===== config.mk =====
export PLATFORM = ihp-sg13g2
export DESIGN_NAME = regfile_sweep_flat
export DESIGN_NICKNAME = d
export VERILOG_FILES = /design/src/rtl/regfile_sweep_if.sv /design/src/rtl/regfile_sweep.sv /design/src/flat_wrapper.sv
export SDC_FILE = /design/constraint.sdc
export NUM_CORES = 1
export LEC_CHECK = 0
export BUFFER_PORTS_ARGS = -buffer_cell sg13g2_buf_2
export CORE_UTILIZATION = 68
export CTS_CLUSTER_DIAMETER = 30
export CTS_CLUSTER_SIZE = 6
export DETAILED_ROUTE_END_ITERATION = 8
export PLACE_DENSITY = 0.89
export SETUP_SLACK_MARGIN = 0.02
export SYNTH_ARGS = -nofsm -noshare
export SYNTH_HDL_FRONTEND = slang
export SYNTH_SLANG_ARGS = --single-unit

===== constraint.sdc =====
create_clock -name clock -period 3.2 [get_ports clock]
set_clock_uncertainty 0.1 [all_clocks]
set_input_delay 0.32 -clock clock [delete_from_list [all_inputs] [get_ports clock]]
set_output_delay 0.32 -clock clock [all_outputs]
set_load 0.005 [all_outputs]

===== src/rtl/regfile_sweep_if.sv =====
// Read/write port bundle for regfile_sweep: decode drives the read selects,
// writeback drives the write port; the register file answers on the slave side.
interface regfile_sweep_if #(
  parameter int XLEN  = 32,
  parameter int NREGS = 32
);
  localparam int AW = $clog2(NREGS);

  logic            we;
  logic [AW-1:0]   select_d;
  logic [XLEN-1:0] input_d;
  logic [AW-1:0]   select_a;
  logic [AW-1:0]   select_b;
  logic [XLEN-1:0] output_a;
  logic [XLEN-1:0] output_b;
  logic            ready;

  modport master (
    output we, select_d, input_d, select_a, select_b,
    input  output_a, output_b, ready
  );

  modport slave (
    input  we, select_d, input_d, select_a, select_b,
    output output_a, output_b, ready
  );
endinterface


===== src/rtl/regfile_sweep.sv =====
// Parametrised integer register file: one write port, two combinational read
// ports, optional hardwired x0, write-to-read bypass, reset-triggered clear sweep.
module regfile_sweep #(
  parameter int XLEN     = 32,
  parameter int NREGS    = 32,
  parameter int ZERO_REG = 1,
  parameter int BYPASS   = 1
) (
  input  logic           clock,
  input  logic           reset,
  regfile_sweep_if.slave rf
);
  localparam int AW = $clog2(NREGS);

  localparam logic [0:0]  CLEAR = 1'b0;
  localparam logic [0:0]  RUN   = 1'b1;
  localparam logic [AW:0] LAST  = (AW+1)'(NREGS - 1);

  logic [0:0]      state;
  logic [AW:0]     clr_idx;
  logic [XLEN-1:0] mem [NREGS];

  logic            wr_en;
  logic [AW-1:0]   wr_addr;
  logic [XLEN-1:0] wr_data;

  always_ff @(posedge clock) begin
    if (reset) begin
      state   <= CLEAR;
      clr_idx <= '0;
    end else if (state == CLEAR) begin
      clr_idx <= clr_idx + (AW+1)'(1);
      if (clr_idx == LAST) state <= RUN;
    end
  end

  // Sweep and user writes share the single storage write port so the array
  // stays RAM-mappable; user writes are suppressed while reset is sampled.
  always_comb begin
    wr_en   = 1'b0;
    wr_addr = rf.select_d;
    wr_data = rf.input_d;
    if (state == CLEAR) begin
      wr_en   = 1'b1;
      wr_addr = clr_idx[AW-1:0];
      wr_data = '0;
    end else if (!reset && rf.we && !(ZERO_REG != 0 && rf.select_d == '0)) begin
      wr_en = 1'b1;
    end
  end

  always_ff @(posedge clock) begin
    if (wr_en) mem[wr_addr] <= wr_data;
  end

  always_comb begin
    rf.output_a = '0;
    if (state == RUN) begin
      if (ZERO_REG != 0 && rf.select_a == '0)
        rf.output_a = '0;
      else if (BYPASS != 0 && rf.we && rf.select_a == rf.select_d)
        rf.output_a = rf.input_d;
      else
        rf.output_a = mem[rf.select_a];
    end
  end

  always_comb begin
    rf.output_b = '0;
    if (state == RUN) begin
      if (ZERO_REG != 0 && rf.select_b == '0)
        rf.output_b = '0;
      else if (BYPASS != 0 && rf.we && rf.select_b == rf.select_d)
        rf.output_b = rf.input_d;
      else
        rf.output_b = mem[rf.select_b];
    end
  end

  assign rf.ready = (state == RUN);
endmodule


===== src/flat_wrapper.sv =====
// flat-port wrapper written by rule: the top's interface ports become plain ports
module regfile_sweep_flat 
#(
  parameter int XLEN     = 32,
  parameter int NREGS    = 32,
  parameter int ZERO_REG = 1,
  parameter int BYPASS   = 1
)
  (clock, reset, rf_we, rf_select_d, rf_input_d, rf_select_a, rf_select_b, rf_output_a, rf_output_b, rf_ready);
  regfile_sweep_if #(.XLEN(XLEN), .NREGS(NREGS)) rf_i ();
  input  logic clock;
  input  logic reset;
  input wire logic [$bits(rf_i.we)-1:0] rf_we;
  input wire logic [$bits(rf_i.select_d)-1:0] rf_select_d;
  input wire logic [$bits(rf_i.input_d)-1:0] rf_input_d;
  input wire logic [$bits(rf_i.select_a)-1:0] rf_select_a;
  input wire logic [$bits(rf_i.select_b)-1:0] rf_select_b;
  output wire logic [$bits(rf_i.output_a)-1:0] rf_output_a;
  output wire logic [$bits(rf_i.output_b)-1:0] rf_output_b;
  output wire logic [$bits(rf_i.ready)-1:0] rf_ready;
  assign rf_i.we = rf_we;
  assign rf_i.select_d = rf_select_d;
  assign rf_i.input_d = rf_input_d;
  assign rf_i.select_a = rf_select_a;
  assign rf_i.select_b = rf_select_b;
  assign rf_output_a = rf_i.output_a;
  assign rf_output_b = rf_i.output_b;
  assign rf_ready = rf_i.ready;
  regfile_sweep #(.XLEN(XLEN), .NREGS(NREGS), .ZERO_REG(ZERO_REG), .BYPASS(BYPASS)) u_core (.clock(clock), .reset(reset), .rf(rf_i));
endmodule

==> out/summary.txt, run 1 <==
status: finished, violations left
failing checks: fanout limit
Core Rows: 104
Critical Path Sink Type: flop
Synth cell types: 40
Worst Path Arrival: 3290 ps
Peak Freq: 0.323 GHz
Clock transition at path regs: 20 ps
Remaining DRCs: 0
GRT overflow: 0
max-fanout violation count: 1
Die W: 432 um
vias in the first global route: 53100
Power Density: 351 nW/um^2
WP buf/inv: 5
syn_area_per_cell: 22.5 um^2
PostCTS Resize Cnt: 0
postcts setup bufs: 0
Post-Syn Instances: 4752
Post-CTS Hold Fix Bufs: 5
Final period util: 96.8%
register area share after synthesis: 47.1%
CTS Sinks: 1031
Flop pwr share: 38.3%
cell taking the most area after synthesis: dfrbpq_1
Cell Chain, Critical Path: buf_1, buf_1, buf_1, nand2_1, and2_1, buf_1, nand2_1, nor2_1, buf_1, nor2b_1
Synth warnings: 1
RSZ-0062 raised after global routing: no
Max Slew Vio Count: 0
Root Driver: buf_16
tap cells: 0
Via-to-Cell Ratio: 8.53
worst-path maximum fanout: 8
Metal3 routed WL: 140 mm
kind of critical path: reg2reg
Sw Share: 18.3%
final core area utilization: 84.5%
combinational share of power: 4.2%
Metal4 wire length: 79.1 mm
Net count, final: 6463
die area: 187000 um^2
area of the mapped netlist: 107000 um^2
port bufs: 114
maximum buffer depth of the clock tree: 4
pin count of the biggest net entering global routing: 17
Top Ports: 115
Vias: 56700
most frequent cells in the layout: dfrbpq_1 (1031), tiehi (1031), nand2_1 (708)
antenna violations before repair: 0
share of layout cells above drive strength 1: 11.9%
DP Worst Slack: 392 ps
Primary FF master, synth: dfrbpq_1
post-synth top area share: 47.1%
register area: 50500 um^2
HPWL after detailed placement: 204 mm
Final setup viols: 0
CTS tree: done
synth top area cells: dfrbpq_1 (47%), mux4_1 (15%), mux2_1 (11%)
number of max-cap violations: 0
Num CTS Buffers: 353
Metal2 WL: 143 mm
CP peak stage delay: 840 ps
Worst IR Drop VDD: 0.0168 V
Global Route Usage Sum: 24.8%
Final Power: 46200 uW
Multi-input gate area: 46800 um^2
area delta synth->final: 23.0%
core box area: 156000 um^2
H-tree depth: 6
worst skew pair latency: 430 ps
Least-Margin Pin Slew: 1100 ps
GP Congestion: 0.535
Yosys reg bits: 1031
CP startpoint kind: flop
hold crit path type: in2reg
drt pass-1 iters: 5
Crit path top cell by count: buf_1
Starting Density: 68.7%
Critical-path top delay cell: nor2_1
DR WL/cell: 55.3 um
Relative slew margins: 55.9%
Starting DRT DRC Count: 8946
Area after DPL: 112000 um^2
CP Data Required Time: 3390 ps
first-pass GRT wire length: 511 mm
internal power: 37700 uW
Pleak: 2.98 uW
antenna diode count: 0
Fin Setup TNS: 0 ps
antenna viol nets, final: 0
Post-Route WL: 368 mm
Clock power frac: 57.5%
fill cell count: 3521
Worst Slack Setup Final: 104 ps
final worst path period need: 3100 ps
cell area after layout: 132000 um^2
delay-heaviest family, CP: simple AND/OR/NAND/NOR gates
Die H: 432 um
final hold vios: 0
net switching component of the power: 8440 uW
-- cells by family after synthesis --
family	count (synthesis)	synth area share, %
and+or+nand+nor	1161	9.09
muxes	1088	26.4
DFF	1031	47.1
AOI/OAI and AO/OA	865	7.98
buffers and inverters	591	9.22
xor gates and xnor gates	15	0.203
other	1	0.00677
-- worst min-delay path: stages --
cell and delay (ps):
buf_2 100, nand2_1 70, o21ai_1 80
-- power groups by stage --
stage / Clock [uW] / Sequential, uW / Combinational (uW)
2_1_floorplan: 0 / 17800 / 1380
3_3_place_gp: 0 / 17800 / 1650
3_5_place_dp: 0 / 17800 / 1680
4_1_cts: 26200 / 17700 / 1760
5_1_grt: 26800 / 17700 / 1950
6_report: 26600 / 17700 / 1930
-- synthesized netlist by cell type (58+ instances only) --
cell,n
dfrbpq_1,1031
nand2_1,708
mux2_1,660
o21ai_1,563
mux4_1,426
buf_8,147
buf_4,141
buf_1,125
a22oi_1,123
buf_2,111
a21o_1,69
a21oi_1,67
nand3_1,61
nor2b_1,61
and2_1,58
-- final timing paths --
kind                            cells past startpoint                         from                     endpoint  slack, ps
worst min-delay path                                3                rf_input_d[8]   u_core.mem[1][8]$_DFFE_PP_         80
worst max register to register                     10   u_core.rf.ready$_SDFF_PP0_  u_core.mem[0][29]$_DFFE_PP_        100
worst max-delay path                               10   u_core.rf.ready$_SDFF_PP0_  u_core.mem[0][29]$_DFFE_PP_        100
worst min register to register                      1  u_core.mem[0][16]$_DFFE_PP_  u_core.mem[0][16]$_DFFE_PP_        190
-- flip-flops by register name (all words and copies together) (netlist names) --
register / cells
u_core.rf.ready: 1
u_core.mem: 1024
u_core.clr_idx: 6
-- area by class of cell --
type	instances	share of cell area (%)
multi-input cells	3129	35.5
inverters	15	0.0661
clock buffers	440	14.5
repair buffers	852	5.17
flip-flops and latches	1031	38.3
tie cells	1031	5.68
clock inverters	148	0.766
-- through the flow --
step                hold slack [ps]  instances
CTS                           0.349       6646
finish                         79.0       6646
detailed placement              181       6053
global route                   9.68       6646
floorplan                       165       5782
global placement                176       6053
-- layer usage --
metal / vias up / part of all wire (%) / global-route usage (%)
Metal1: 21200 / - / -
Metal2: 26900 / 39 / 57.3
Metal3: 7991 / 38 / 34.0
Metal5: - / 1.3 / 0.515
Metal4: 511 / 22 / 10.6
Note: power is estimated with default switching activity, not from simulation.
==> run 2, diff against run 1 <==
Settings changed: CELL_PAD_IN_SITES_DETAIL_PLACEMENT set to 0, CELL_PAD_IN_SITES_GLOBAL_PLACEMENT set to 1, CORE_UTILIZATION 68 to 58, PLACE_DENSITY 0.89 to not set, PLACE_DENSITY_LB_ADDON set to 0.1, SLEW_MARGIN set to 0.
==> run 2 against run 1 <==
  * Largest power group unchanged
  * Power down 0.99%
  * Flip-flop and latch count did not move
  * Maximum frequency is 8.4% higher
  * Non-clock buffer count up 30
  * The flow still finishes with violations (fanout limit)
  * Count of clock-buffer cells in the layout is 14 higher
  * Register-to-register slack gained 560 ps
  * Global-route usage down 8.3 points
==> out/summary.txt, run 2 (synthesized netlist as in run 1, its figures left out) <==
failing checks: fanout limit
PostCTS Resize Cnt: 0
Worst Slack Setup Final: 343 ps
Core Rows: 113
Global Route Usage Sum: 16.5%
pin count of the biggest net entering global routing: 17
Worst Setup SP: rf_select_b[4]
Critical Path Sink Type: primary output
Die W: 465 um
Top Ports: 115
net switching component of the power: 7660 uW
GRT overflow: 0
internal power: 38100 uW
most frequent cells in the layout: dfrbpq_1 (1031), tiehi (1031), nand2_1 (708)
tap cells: 0
fill cell count: 7408
Remaining DRCs: 0
maximum buffer depth of the clock tree: 4
Worst Path Arrival: 2440 ps
register area: 50500 um^2
Worst IR Drop VDD: 0.00701 V
port bufs: 114
Multi-input gate area: 46800 um^2
antenna violations before repair: 0
Least-Margin Pin Slew: 1020 ps
max reg flops: 1024
Final setup viols: 0
hold path depth: 3
Flop pwr share: 38.7%
Post-Route WL: 283 mm
DR WL/cell: 42.2 um
core box area: 183000 um^2
combinational share of power: 3.9%
Reg2Reg Depth: 7
Pleak: 4.30 uW
drt pass-1 iters: 5
area delta synth->final: 23.8%
max-fanout violation count: 1
status: finished, violations left
Sw Share: 16.7%
antenna viol nets, final: 0
final worst path period need: 2860 ps
Power Density: 345 nW/um^2
fin cells: 6693
GP Congestion: 0.500
CTS Sinks: 1031
Clock power frac: 57.4%
share of layout cells above drive strength 1: 13.1%
Fin Setup TNS: 0 ps
final hold vios: 0
Relative slew margins: 59.2%
first-pass GRT wire length: 397 mm
RSZ-0062 raised after global routing: no
Net count, final: 6528
Max Slew Vio Count: 0
Vias: 45000
Die H: 465 um
Root Driver: buf_16
kind of critical path: in2out
hold crit path type: in2reg
worst min-delay path startpoint: rf_input_d[9]
worst skew pair latency: 430 ps
Clock transition at path regs: 20 ps
H-tree depth: 6
vias in the first global route: 44500
placed cells: 6074
Worst Hold Slack: 86.6 ps
most flop-heavy register: u_core.mem
Peak Freq: 0.350 GHz
die area: 216000 um^2
DP Worst Slack: 284 ps
Starting Density: 58.5%
CTS tree: done
Num CTS Buffers: 388
Starting DRT DRC Count: 3609
CP Data Required Time: 2780 ps
CP startpoint kind: primary input
HPWL after detailed placement: 210 mm
antenna diode count: 0
Final period util: 89.3%
worst r2r src: u_core.rf.ready$_SDFF_PP0_
worst-path maximum fanout: 8
number of max-cap violations: 0
Via-to-Cell Ratio: 6.72
[run 2: per-stage QoR]
stage / power [uW] / instance area (um^2) / utilization [%]
3_5_place_dp: 19500 / 112000 / 61.1
3_3_place_gp: 19500 / 112000 / 61.1
6_report: 45700 / 133000 / 72.4
5_1_grt: 46400 / 133000 / 72.4
4_1_cts: 45600 / 133000 / 72.4
2_1_floorplan: 19200 / 115000 / -
[run 2: path summary, 6_finish.rpt]
kind	end	slack (ps)
hold / removal	u_core.mem[15][9]$_DFFE_PP_	90
setup / recovery	rf_output_b[13]	340
setup reg to reg	u_core.mem[28][18]$_DFFE_PP_	660
hold reg to reg	u_core.mem[0][31]$_DFFE_PP_	190
[run 2: power by group through the flow]
stage | Clock (uW) | Combinational (uW) | Sequential (uW)
CTS | 26200 | 1740 | 17700
global placement | 0 | 1710 | 17800
detailed placement | 0 | 1720 | 17800
global route | 26800 | 1870 | 17700
finish | 26200 | 1790 | 17700
floorplan | 0 | 1380 | 17800
[run 2: area by class of cell]
class                      count  share of cell area [%]
clock buffer                 454                    14.7
multi-input combinational   3129                    35.2
clock inverter               151                   0.771
timing repair buffer         882                    5.55
inverter                      15                  0.0656
sequential                  1031                    38.1
tie                         1031                    5.64
[run 2: per-layer routing]
metal,routed length (um),up-vias,track usage (%)
Metal1,-,21300,-
Metal2,132000,21800,37.3
Metal3,134000,1829,28.4
Metal4,16100,76,1.04
Metal5,741,-,0.0345
[run 2: critical path, stage by stage]
cell	delay, ps
buf_2	110
buf_2	230
inv_1	290
a21oi_1	810
o21ai_1	370
and3_1	200
buf_2	90
[run 2: what timing repair did]
action	4_1_cts	5_1_grt
setup endpoints to repair	0	0
endpoints found under the hold margin	28	0
hold buffers	14	0
setup buffers	0	0
==> run 3, diff against run 2 <==
Settings changed: PLACE_DENSITY set to 0.93, PLACE_DENSITY_LB_ADDON 0.1 to not set, REMOVE_ABC_BUFFERS set to 1.
==> run 3 against run 2 <==
  * Worst hold slack got worse by 11 ps
  * Maximum frequency rose by 1.7%
  * The run still ends with fanout limit unresolved
  * Via count rose by 5.8%
  * Wire length is 2.1% higher
  * Cell count is 0.67% lower
  * Count of clock-buffer cells in the layout shrank 19
  * First-iteration DRC count rose by 33%
  * Global-route usage is 0.26 points higher
  * Die area unchanged
  * Worst setup slack better by 47 ps
  * Critical path type unchanged
  * Utilization decreased by 0.42 points
  * Clock power down 2%
==> out/summary.txt, run 3 (synthesized netlist as in run 1, its figures left out) <==
drt pass-1 iters: 5
max-fanout violation count: 1
Vias: 47600
max reg flops: 1024
Die H: 465 um
CP Data Required Time: 2780 ps
internal power: 37600 uW
placed cells: 6050
Clock power frac: 56.9%
Core Rows: 113
H-tree depth: 6
area delta synth->final: 23.1%
Starting DRT DRC Count: 4806
worst-path maximum fanout: 8
Power Density: 343 nW/um^2
port bufs: 114
Top Ports: 115
failing checks: fanout limit
Final period util: 87.8%
Fin Setup TNS: 0 ps
Remaining DRCs: 0
pin count of the biggest net entering global routing: 17
DR WL/cell: 43.4 um
GRT busiest layer: Metal2
CTS tree: done
core box area: 183000 um^2
fin cells: 6648
Worst IR Drop VDD: 0.00781 V
Worst Path Arrival: 2390 ps
tap cells: 0
Metal4 usage: 1.84%
CP startpoint kind: primary input
share of layout cells above drive strength 1: 11.9%
Reg2Reg Depth: 9
Critical Path Sink Type: primary output
Num CTS Buffers: 366
Least-Margin Pin Slew: 837 ps
Via-to-Cell Ratio: 7.16
most frequent cells in the layout: dfrbpq_1 (1031), tiehi (1031), nand2_1 (708)
final hold vios: 0
Clock transition at path regs: 20 ps
GRT overflow: 0
vias in the first global route: 45600
RSZ-0062 raised after global routing: no
routing usage on Metal2: 39.4%
die area: 216000 um^2
number of max-cap violations: 0
Relative slew margins: 66.6%
GP Congestion: 0.513
kind of critical path: in2out
Root Driver: buf_16
antenna viol nets, final: 0
Metal3 Track Usage GR: 27.0%
Worst Hold Slack: 76.0 ps
flop2flop setup slack: 550 ps
first-pass GRT wire length: 408 mm
final worst path period need: 2810 ps
worst min-delay path startpoint: rf_input_d[24]
status: finished, violations left
Flop pwr share: 39.1%
Cell Chain, Critical Path: buf_2, buf_1, buf_2, buf_1, buf_1, mux4_1, a22oi_1, nand4_1, a21o_1, buf_2
Pleak: 4.42 uW
Final setup viols: 0
Starting Density: 58.5%
Critical-path top delay cell: mux4_1
CTS Sinks: 1031
net switching component of the power: 7640 uW
maximum buffer depth of the clock tree: 4
reg2reg end: u_core.mem[15][21]$_DFFE_PP_
Peak Freq: 0.356 GHz
Global Route Usage Sum: 16.8%
Sw Share: 16.9%
hold path depth: 3
Hold Path Sink: u_core.mem[11][24]$_DFFE_PP_
most flop-heavy register: u_core.mem
Max Slew Vio Count: 0
worst r2r src: u_core.rf.ready$_SDFF_PP0_
Die W: 465 um
hold crit path type: in2reg
HPWL after detailed placement: 202 mm
worst skew pair latency: 420 ps
combinational share of power: 4.0%
antenna diode count: 0
CP peak stage delay: 340 ps
antenna violations before repair: 0
Net count, final: 6481
Post-Route WL: 288 mm
[run 3: cell types whose count changed in the layout (fill, tap and decap cells not counted)]
cell,previous run,this run
buf_8,63,44
buf_1,574,601
inv_1,74,88
inv_2,81,63
inv_4,11,14
buf_2,256,208
dlygate4sd3_1,14,9
buf_4,28,29
[run 3: metal layers]
| layer | routed length (um) | vias to the layer above |
|---|---|---|
| Metal1 | - | 21300 |
| Metal3 | 129000 | 3127 |
| Metal5 | 980 | - |
| Metal4 | 26500 | 101 |
| Metal2 | 132000 | 23100 |
[run 3: layout make-up]
type                            count  area [um^2]
Clock buffer                      435        19000
Inverter                           15         87.1
Fill cell                        6965        51400
Multi-Input combinational cell   3129        46800
Timing Repair Buffer              857         7050
Clock inverter                    150         1000
Tie cell                         1031         7480
Sequential cell                  1031        50500
[run 3: through the flow]
stage	utilization [%]	total power (uW)	cell area, um^2	setup WS, ps
2_1_floorplan	-	18700	105000	-583
3_3_place_gp	60.9	19500	112000	162
3_5_place_dp	60.9	19500	112000	75.2
4_1_cts	72.0	45000	132000	449
5_1_grt	72.0	45800	132000	341
6_report	72.0	45300	132000	391
[run 3: how the worst max path moves through the flow]
stage	startpoint	endpoint	slack, ps	depth (start not counted)
floorplan	u_core.rf.ready$_SDFF_PP0_	u_core.mem[5][20]$_DFFE_PP_	-580	4
global placement	rf_select_a[1]	rf_output_a[25]	160	9
detailed placement	rf_select_a[1]	rf_output_a[25]	80	9
CTS	rf_select_a[0]	rf_output_a[28]	450	10
global route	rf_select_b[2]	rf_output_b[6]	340	12
finish	rf_select_a[0]	rf_output_a[28]	390	10
[run 3: power by group through the flow]
stage / clock, uW / sequential (uW) / combinational (uW)
floorplan: 0 / 17800 / 952
global placement: 0 / 17800 / 1680
detailed placement: 0 / 17800 / 1690
CTS: 25600 / 17700 / 1720
global route: 26300 / 17700 / 1860
finish: 25800 / 17700 / 1800
[run 3: worst max-delay path, delay by kind of cell]
kind	cells	cell delay [ps]
AOI/OAI and AO/OA	2	290
buffers and inverters	6	1250
muxes	1	340
and+or+nand+nor	1	170
[run 3: what timing repair did]
item	in CTS	in global routing
hold endpoints to repair	16	0
setup buffers	4	0
resized for setup	0	0
endpoints found under the setup margin	2	0
hold buffers	9	0
